File: src/rtl/axi_mem_master_bridge.sv
// Single-beat core memory request to AXI master bridge.
// One transaction outstanding; response held until the core takes it.
package axi_mem_pkg;
  localparam int AW = 64;
  localparam int DW = 64;

  typedef struct packed {
    logic [AW-1:0] araddr;
    logic [2:0]    arport;
    logic          arvalid;
    logic          rready;
  } axi_mr_t;

  typedef struct packed {
    logic [AW-1:0]   awaddr;
    logic [2:0]      awport;
    logic            awvalid;
    logic [DW-1:0]   wdata;
    logic            wvalid;
    logic [DW/8-1:0] wstrb;
    logic            bready;
  } axi_mw_t;

  typedef struct packed {
    logic          arready;
    logic [DW-1:0] rdata;
    logic [1:0]    rresp;
    logic          rvalid;
  } axi_sr_t;

  typedef struct packed {
    logic       awready;
    logic       wready;
    logic [1:0] bresp;
    logic       bvalid;
  } axi_sw_t;
endpackage

module axi_mem_master_bridge
  import axi_mem_pkg::*;
#(
  parameter int ADDR_WIDTH = AW,
  parameter int DATA_WIDTH = DW
) (
  input  logic                    clk,
  input  logic                    rstn,
  input  logic                    req_valid,
  output logic                    req_ready,
  input  logic                    req_we,
  input  logic [ADDR_WIDTH-1:0]   req_addr,
  input  logic [2:0]              req_port,
  input  logic [DATA_WIDTH-1:0]   req_wdata,
  input  logic [DATA_WIDTH/8-1:0] req_wstrb,
  output logic                    resp_valid,
  input  logic                    resp_ready,
  output logic [DATA_WIDTH-1:0]   resp_rdata,
  output logic [1:0]              resp_code,
  output logic                    resp_err,
  output axi_mr_t                 Mr,
  output axi_mw_t                 Mw,
  input  axi_sr_t                 Sr,
  input  axi_sw_t                 Sw
);

  typedef enum logic [2:0] {
    IDLE, AR, R, AWW, B, RESP
  } state_t;

  state_t state, state_n;

  logic [ADDR_WIDTH-1:0]   addr_q;
  logic [2:0]              port_q;
  logic [DATA_WIDTH-1:0]   wdata_q;
  logic [DATA_WIDTH/8-1:0] wstrb_q;
  logic [DATA_WIDTH-1:0]   rdata_q;
  logic [1:0]              code_q;
  logic                    aw_done;
  logic                    w_done;
  logic                    aw_ok;
  logic                    w_ok;

  always_ff @(posedge clk or negedge rstn) begin
    if (!rstn) state <= IDLE;
    else       state <= state_n;
  end

  always_comb begin
    state_n = state;
    aw_ok   = aw_done | Sw.awready;
    w_ok    = w_done | Sw.wready;
    unique case (state)
      IDLE: if (req_valid) state_n = req_we ? AWW : AR;
      AR:   if (Sr.arready) state_n = R;
      R:    if (Sr.rvalid) state_n = RESP;
      AWW:  if (aw_ok && w_ok) state_n = B;
      B:    if (Sw.bvalid) state_n = RESP;
      RESP: if (resp_ready) state_n = IDLE;
      default: state_n = IDLE;
    endcase
  end

  always_ff @(posedge clk or negedge rstn) begin
    if (!rstn) begin
      addr_q  <= '0;
      port_q  <= '0;
      wdata_q <= '0;
      wstrb_q <= '0;
      rdata_q <= '0;
      code_q  <= '0;
      aw_done <= 1'b0;
      w_done  <= 1'b0;
    end else begin
      if (state == IDLE && req_valid) begin
        addr_q  <= req_addr;
        port_q  <= req_port;
        wdata_q <= req_wdata;
        wstrb_q <= req_wstrb;
        aw_done <= 1'b0;
        w_done  <= 1'b0;
      end
      // each write channel retires on its own handshake
      if (state == AWW) begin
        if (Sw.awready) aw_done <= 1'b1;
        if (Sw.wready)  w_done  <= 1'b1;
      end
      if (state == R && Sr.rvalid) begin
        rdata_q <= Sr.rdata;
        code_q  <= Sr.rresp;
      end
      if (state == B && Sw.bvalid) begin
        rdata_q <= '0;
        code_q  <= Sw.bresp;
      end
    end
  end

  always_comb begin
    Mr         = '0;
    Mr.araddr  = addr_q;
    Mr.arport  = port_q;
    Mr.arvalid = (state == AR);
    Mr.rready  = (state == R);
    Mw         = '0;
    Mw.awaddr  = addr_q;
    Mw.awport  = port_q;
    Mw.awvalid = (state == AWW) && !aw_done;
    Mw.wdata   = wdata_q;
    Mw.wstrb   = wstrb_q;
    Mw.wvalid  = (state == AWW) && !w_done;
    Mw.bready  = (state == B);
  end

  assign req_ready  = (state == IDLE);
  assign resp_valid = (state == RESP);
  assign resp_rdata = rdata_q;
  assign resp_code  = code_q;
  assign resp_err   = |code_q;

endmodule

File: config.mk
export PLATFORM = asap7
export DESIGN_NAME = axi_mem_master_bridge
export DESIGN_NICKNAME = d
export VERILOG_FILES = /design/src/rtl/axi_mem_master_bridge.sv
export SDC_FILE = /design/constraint.sdc
export NUM_CORES = 1
export LEC_CHECK = 0
export ABC_CLOCK_PERIOD_IN_PS = 332
export BUFFER_PORTS_ARGS = -buffer_cell BUFx2_ASAP7_75t_R
export CORE_MARGIN = 0.75
export CORE_UTILIZATION = 30
export CORNER = TC
export DETAILED_ROUTE_END_ITERATION = 10
export GPL_TIMING_DRIVEN = 0
export HOLD_SLACK_MARGIN = 2.0
export SLEW_MARGIN = 20
export SYNTH_ARGS = -nofsm -noshare
export SYNTH_HDL_FRONTEND = slang
export SYNTH_SLANG_ARGS = --single-unit
export TNS_END_PERCENT = 20
File: constraint.sdc
# times in ps, capacitances in fF
create_clock -name clk -period 332 [get_ports clk]
set_input_delay 16.6 -clock clk [delete_from_list [all_inputs] [get_ports clk]]
set_output_delay 16.6 -clock clk [all_outputs]
set_load 0.5 [all_outputs]
==> results of run 1 <==
cell usage after synthesis:
| library cell | n |
|---|---|
| INVx3_ASAP7_75t_R | 1 |
| AND3x1_ASAP7_75t_R | 141 |
| AO21x1_ASAP7_75t_R | 141 |
| AO33x2_ASAP7_75t_R | 1 |
| NAND2x1_ASAP7_75t_R | 4 |
| BUFx2_ASAP7_75t_R | 119 |
| OA21x2_ASAP7_75t_R | 6 |
| OAI22x1_ASAP7_75t_R | 1 |
| BUFx6f_ASAP7_75t_R | 5 |
| OR3x1_ASAP7_75t_R | 1 |
| AND2x2_ASAP7_75t_R | 5 |
| OR2x2_ASAP7_75t_R | 3 |
| OR4x1_ASAP7_75t_R | 1 |
| DFFASRHQNx1_ASAP7_75t_R | 210 |
| AND3x2_ASAP7_75t_R | 2 |
| AND2x4_ASAP7_75t_R | 1 |
| AO22x2_ASAP7_75t_R | 2 |
| AO22x1_ASAP7_75t_R | 1 |
| AOI21x1_ASAP7_75t_R | 1 |
| BUFx3_ASAP7_75t_R | 10 |
| AO32x1_ASAP7_75t_R | 66 |
| OAI21x1_ASAP7_75t_R | 1 |
| NOR2x1_ASAP7_75t_R | 1 |
| INVx2_ASAP7_75t_R | 1 |
| TIEHIx1_ASAP7_75t_R | 1 |
| INVx1_ASAP7_75t_R | 209 |
stage by stage:
step                      hold WS, ps  total power [mW]  setup WS (ps)
after detailed placement         23.8              3.01           36.7
after global routing            -17.4              4.40          -1.21
after floorplan                 -4.56              2.29           83.7
after global placement           43.6              3.00          -86.4
after CTS                       -56.6              3.96           6.59
final                           -8.70              4.24           10.6
metal layers:
metal	vias to the layer above	wire length, um	global-route usage, %
M2	7938	1530	20.8
M6	2	0	0
M1	5891	-	-
M4	308	732	4.53
M5	2	261	3.71
M3	1339	2390	19.5
M7	-	0	0
worst max-delay path, delay by kind of cell (launching register included):
| family | cells | cell delay (ps) |
|---|---|---|
| flops | 1 | 67 |
| simple gates | 2 | 68 |
| compound gates | 1 | 15 |
| buf+inv | 5 | 143 |
timing repair:
action | 4_1_cts | 5_1_grt
setup buffers | 5 | 0
hold endpoints to repair | 355 | 167
setup endpoints to repair | 1 | 28
pin swaps | 0 | 0
hold buffers | 374 | 446
resized for setup | 0 | 3
cells by family (layout without fill, tap and decap cells):
logic type	after synthesis	count (layout)	synth area share (%)
DFF	210	210	59.1
buffers and inverters	345	1714	14.5
other	1	210	0.0324
AOI/OAI and AO/OA	220	220	16.0
and+or+nand+nor	159	159	10.4
sequential cells by signal, indices dropped and copies added, names as in the netlist:
signal / cells
port_q: 3
resp_code: 2
wstrb_q: 8
wdata_q: 64
addr_q: 64
aw_done: 1
resp_rdata: 64
state: 3
w_done: 1
final timing paths:
check                      cells past startpoint             end  slack, ps
min                                            5  resp_rdata[18]         -9
max                                            8     wdata_q[17]         11
max reg2reg                                    8     wdata_q[17]         11
min in group asynchronous                      5  resp_rdata[22]         11
max in group asynchronous                      7      addr_q[54]        127
min reg2reg                                    2     wdata_q[15]         70
power breakdown:
part           total [mW]  switching (mW)  internal [mW]  leakage (nW)
Combinational        2.30           0.961           1.33           158
Clock               0.659           0.272          0.388          9.16
Sequential           1.28           0.106           1.18          34.4
Total                4.24            1.34           2.90           201
layout make-up:
class | count | area share (%)
timing repair buffer | 1324 | 38.6
sequential | 210 | 31.4
multi-input combinational | 379 | 14.1
buffer | 133 | 4.05
inverter | 211 | 3.66
tie | 210 | 3.63
clock buffer | 46 | 2.74
tap | 156 | 1.80
==> metrics list, run 1 <==
- Most used cells in the layout excluding fill and tap cells: 1439 x BUFx2_ASAP7_75t_R, 210 x DFFASRHQNx1_ASAP7_75t_R, 210 x TIEHIx1_ASAP7_75t_R, 209 x INVx1_ASAP7_75t_R
- Across the run, the number of max-cap violations was 0.
- Via Count: 15.5k
- After filler insertion, the fill cell instance count of the layout stands at 2076.
- After detailed routing, the number of vias per cell comes to 5.80.
- Final setup violating endpoints: 0
- The first global-routing pass estimated 6580 um of wire.
* Clock period minus final worst setup slack: 321 ps
- Post-synthesis to final-layout area growth: 87.9%
- Number of slew-limit violations in the final report: 0
- The via count of the first global-routing pass came to 12.9k.
- Clock skew after layout: 5.79 ps
- The share of the Yosys chip area taken by registers is 59.1%.
- Fin util: 56.8%
* Average cell area after synthesis: 0.144 um^2
* Dominant cell type by count on the critical path: BUFx2_ASAP7_75t_R
- Number of hold violations in the final report: 28
* Final estimated routing congestion in global placement: 0.565
- Post-Layout Cell Count: 2669
- Total of flip-flops plus latches after synthesis: 210
- Total routed wirelength: 4920 um
- Routed wire per std cell: 1.84 um
- Clock latency on the worst-skew pair: 99 ps
* Placement-stage cell area: 186 um^2
* CTS tree: built
- The detail route stage leaves a number of antenna-violating nets equal to 0.
- TritonCTS created 27 clock buffers.
- STA classifies the critical path startpoint as a flop.
- In this run, the number of DRC markers left after iteration 0 of detailed routing was 177.
- Residual DRC: 0
- The min-delay analysis places its worst path in the category input port to flop.
- Critical path arrival: 400 ps
- Once the floorplan was initialized, standard cells occupied 30.2% of the core.
- Worst IR Drop VDD: 6.96 mV
* Area share of the leading cell type in the synthesized netlist: 59.1%
- The signal on the critical path passes through BUFx3 > AND3x2 > BUFx3 > BUFx2 > AND3x1 > BUFx2 > AO21x1 > BUFx2.
* Start point of the worst hold path: Sr[21]
* Core Box Area: 446 um^2
- Area of the multi-input gates: 35.6 um^2
* Synth Instances: 935
- Global route overflow: 0
* Largest stage delay on the critical path: 67 ps
- Sort of element at the end of the critical path: flop
- The number of placed instances, taps included, is 1799.
- After synthesis, the cell types taking the most area are DFFASRHQNx1_ASAP7_75t_R 59%, AND3x1_ASAP7_75t_R 9.1%, AO21x1_ASAP7_75t_R 9.1%.
- Number of H-tree levels: 1
- Cell type contributing the most total cell area after synthesis: DFFASRHQNx1_ASAP7_75t_R
* Design area: 253 um^2
- Clock-pin slew on the worst setup and hold paths: 15 ps
- Tightest Pin Transition: 171 ps
- Height of the chip: 22.7 um
- Entering global routing, the biggest net connects 67 pins.
- Antenna fix cells: 0
* Type of the setup path with the least slack: flop to flop
- Ports: 497
- Maximum net fanout on the critical path: 10
- Yosys cell types: 26
- The final critical path takes up 96.8% of the cycle.
- In the global route stage, overall resource usage came out at 9.83%.
- Across all hold checks on the routed design, the worst slack comes to -8.70 ps.
- Highest attainable clock frequency: 3.11 GHz
- Half-perimeter wire length of the detailed placement result: 3110 um
- Fin Setup TNS: 0 ps
- Die W: 22.7 um
* Post-synthesis instance area: 135 um^2
* Number of placement rows: 78
- Critical register-to-register path startpoint: state[1]
* Critical Path Slowest Stage Cell: DFFASRHQNx1_ASAP7_75t_R
* # clock sinks: 210
- Run status: complete, but fails checks
* Violated checks: negative hold slack
- Total area of sequential cells: 79.6 um^2
- Static leakage: 201 nW
* Worst Setup SP: state[1]
* Port Buffer Count: 496
* Maximum number of buffers from clock root to sink: 3
- After the last flow step, the layout net total stands at 2713.
* Die area: 515 um^2
* DR pass1 iterations: 4
- In this run the tightest slew margin relative to its limit is 46.6%.
- The library cell used most frequently in the layout, excluding fill and tap cells, is BUFx2_ASAP7_75t_R.
* Syn. warnings: 1
- The tree is rooted in a BUFx4_ASAP7_75t_R.
- In the final layout, the share of cells above drive strength 1 is 60.7%.
- Required time of the critical path: 411 ps
- Power spread over the standard cell area amounts to 16700 mW/mm^2.
Power figures use the tool's default switching activity.
==> inputs of run 2 (changes only) <==
Settings changed: BUFFER_PORTS_ARGS -buffer_cell BUFx2_ASAP7_75t_R to -buffer_cell BUFx4_ASAP7_75t_R.
==> run 2 against run 1 <==
  * The run now ends clean
  * Hold slack improved by 17 ps
  * Final cell count fell by 0.11%
  * First-iteration DRC count is 95% higher
  * Sequential cell count is the same
  * Clock skew is 2.1 ps higher
  * Utilization up 3.2 points
  * Fmax down 1.6%
  * Via count down 0.31%
  * Register-to-register slack worse by 5 ps
  * Die area unchanged
  * Clock-buffer cell count up 2
==> metrics list, run 2 (same netlist as run 1, synthesis figures left out) <==
- Port Buffer Count: 496 (unchanged)
- The number of hold-slack violations in the final timing report came to 0 (-100%).
* Total GRT Usage: 10.2% (+0.38 points)
- Internal power of the cells: 3.17 mW (+9.3%)
- Final setup violating endpoints: 0 (unchanged)
- The number of standard cells in the layout, taps in and fillers out was 2666 (-0.11%).
* Residual DRC: 0 (unchanged)
- The amount of wire on M4 after detailed routing is 674 um (-7.9%).
- The part of the power in combinational logic is 57.2% (+3.0 points).
- Share of the clock period used by the worst path after layout: 98.4% (+1.6 points)
* Critical path arrival: 405 ps (+5 ps)
- STA classifies the critical path startpoint as a flop.
- Global route overflow: 0 (unchanged)
* Clock latency on the worst-skew pair: 99 ps (about the same)
- The setup path with the least slack is of type flop to flop.
- # clock sinks: 210 (unchanged)
- The detailed-router iteration count before antenna repair is 4 (unchanged).
- Maximum number of pins on one net before global-route repair: 58 (-13%)
- Number of placement rows: 78 (unchanged)
- CTS tree: built
* Core Box Area: 446 um^2 (unchanged)
- Run status: finished clean
- Root buffer cell: BUFx4_ASAP7_75t_R
* PwrDens: 16800 mW/mm^2 (+0.48%)
- The count of inserted antenna diode cells came to 0 (unchanged).
* Number of slew-limit violations in the final report: 0 (unchanged)
* Switching portion of total power: 29.5% (-2.1 points)
* Tightest Pin Transition: 149 ps (-21.9 ps)
- Clock-pin slew on the worst setup and hold paths: 17 ps (about the same)
- The worst IR drop on VDD is 7.33 mV (+5.2%).
- Share of post-route cells with drive strength above 1: 60.6% (about the same)
* Hold/Removal Path Class: input port to flop
- Sort of element at the end of the critical path: flop
* Share of power burned in registers: 28.5% (-1.8 points)
* TritonCTS Buffers: 27 (unchanged)
* Power share of the clock group: 14.3% (-1.3 points)
* Tightest slew margin relative to the limit: 53.5% (+6.8 points)
- The maximum level of the CTS H-tree came to 1 (unchanged).
* Highest attainable clock frequency: 3.06 GHz (-1.6%)
- Most used cells in the layout excluding fill and tap cells: 939 x BUFx2_ASAP7_75t_R, 498 x BUFx4_ASAP7_75t_R, 210 x DFFASRHQNx1_ASAP7_75t_R, 210 x TIEHIx1_ASAP7_75t_R, 209 x INVx1_ASAP7_75t_R
* Height of the chip: 22.7 um (unchanged)
- Static leakage: 228 nW (+14%)
* Net switching power of the design: 1.33 mW (-0.91%)
* DR vias/cell: 5.79 (-0.20%)
- Vias in the first global route: 13.1k (+1.7%)
- The clock skew after layout came to 7.86 ps (+2.07 ps).
- The estimated wirelength of the detail-placed design is 3240 um (+4.0%).
- Die W: 22.7 um (unchanged)
- Routed length on M2: 1550 um (+1.5%)
- The global-route wire length before repair came to 6740 um (+2.4%).
- Maximum number of buffers from clock root to sink: 3 (unchanged)
* 1st-iter DRT viols: 346 (+95%)
- Post-synthesis to final-layout area growth: 98.3%
* Initial standard-cell utilization of the core: 30.2% (unchanged)
- M3 Wirelength: 2450 um (+2.5%)
* Die area: 515 um^2 (unchanged)
* DRT antenna net count: 0 (unchanged)
- The number of primary I/O pins is 497 (unchanged).
- Final estimated routing congestion in global placement: 0.571 (+1.1%)
* Via Count: 15.4k (-0.31%)
* Dpl cells: 1799 (unchanged)
- The max-cap violation count came to 0 (unchanged).
* Required time of the critical path: 410 ps (about the same)
* Routed wire per std cell: 1.85 um (+0.25%)
* Net count of the finished layout: 2708 (-0.18%)
- Leaving out fill and tap cells, the most frequent cell in the layout is BUFx2_ASAP7_75t_R.
- Total routed wirelength: 4930 um (+0.14%)
- The final core utilization is 60.0% (+3.2 points).
* Maximum net fanout on the critical path: 10 (unchanged)
- Total Power: 4.50 mW (+6.1%)
- The time the final worst path needs with I/O delays and setup is 327 ps (+5.36 ps).
-- run 2: power groups by stage --
stage	clock network (mW)	registers [mW]	logic, mW
finish	0.644	1.28	2.57
global route	0.680	1.29	2.69
CTS	0.654	1.28	2.31
detailed placement	0	1.30	2.02
global placement	0	1.30	2.00
floorplan	0	1.29	1.01
-- run 2: timing repair --
item | in CTS | in global routing
pin swaps | 0 | 0
setup buffers | 5 | 0
setup endpoints to repair | 1 | 29
hold buffers | 371 | 445
hold endpoints to repair | 366 | 177
-- run 2: metal layers --
metal  vias up  track usage, %  share of wire, %
M7           -               0                 0
M6           2               0                 0
M5           2            3.59               5.0
M4         293            5.27                14
M3        1169            20.5                50
M2        8083            20.9                32
M1        5883               -                 -
-- run 2: stage by stage --
stage / area (um^2) / worst slack [ps] / setup TNS (ps) / hold slack (ps)
2_1_floorplan: 144 / 83.7 / 0 / -4.56
4_1_cts: 235 / 0.569 / 0 / -48.6
6_report: 267 / 5.26 / 0 / 7.97
5_1_grt: 267 / -1.83 / -3.43 / 1.25
3_5_place_dp: 201 / 39.1 / 0 / 26.3
3_3_place_gp: 199 / 38.9 / 0 / 51.2
-- run 2: final timing paths --
check                                 start              to  slack (ps)  cells after the start
worst max-delay path               state[1]     wdata_q[19]           5                      8
worst min-delay path              req_valid      addr_q[46]           8                      4
worst max register to register     state[1]     wdata_q[19]           5                      8
worst min register to register  wdata_q[34]     wdata_q[34]          70                      2
max in group asynchronous              rstn      addr_q[52]         167                      9
min in group asynchronous              rstn  resp_rdata[23]          21                      7
-- run 2: layout make-up --
class / instances / area [um^2]
clock buffer: 48 / 6.81
tap: 156 / 4.55
timing repair buffer: 1320 / 112
inverter: 211 / 9.27
tie: 210 / 9.19
fill: 2131 / 178
sequential: 210 / 79.6
buffer: 132 / 10.2
multi-input combinational: 379 / 35.6
-- run 2: critical path: stages (launching register included) --
cell and delay (ps):
DFFASRHQNx1_ASAP7_75t_R 67, BUFx3_ASAP7_75t_R 30, AND3x2_ASAP7_75t_R 39, BUFx3_ASAP7_75t_R 34, BUFx2_ASAP7_75t_R 41, AND3x1_ASAP7_75t_R 31, BUFx2_ASAP7_75t_R 20, AO21x1_ASAP7_75t_R 16
BUFx2_ASAP7_75t_R 19
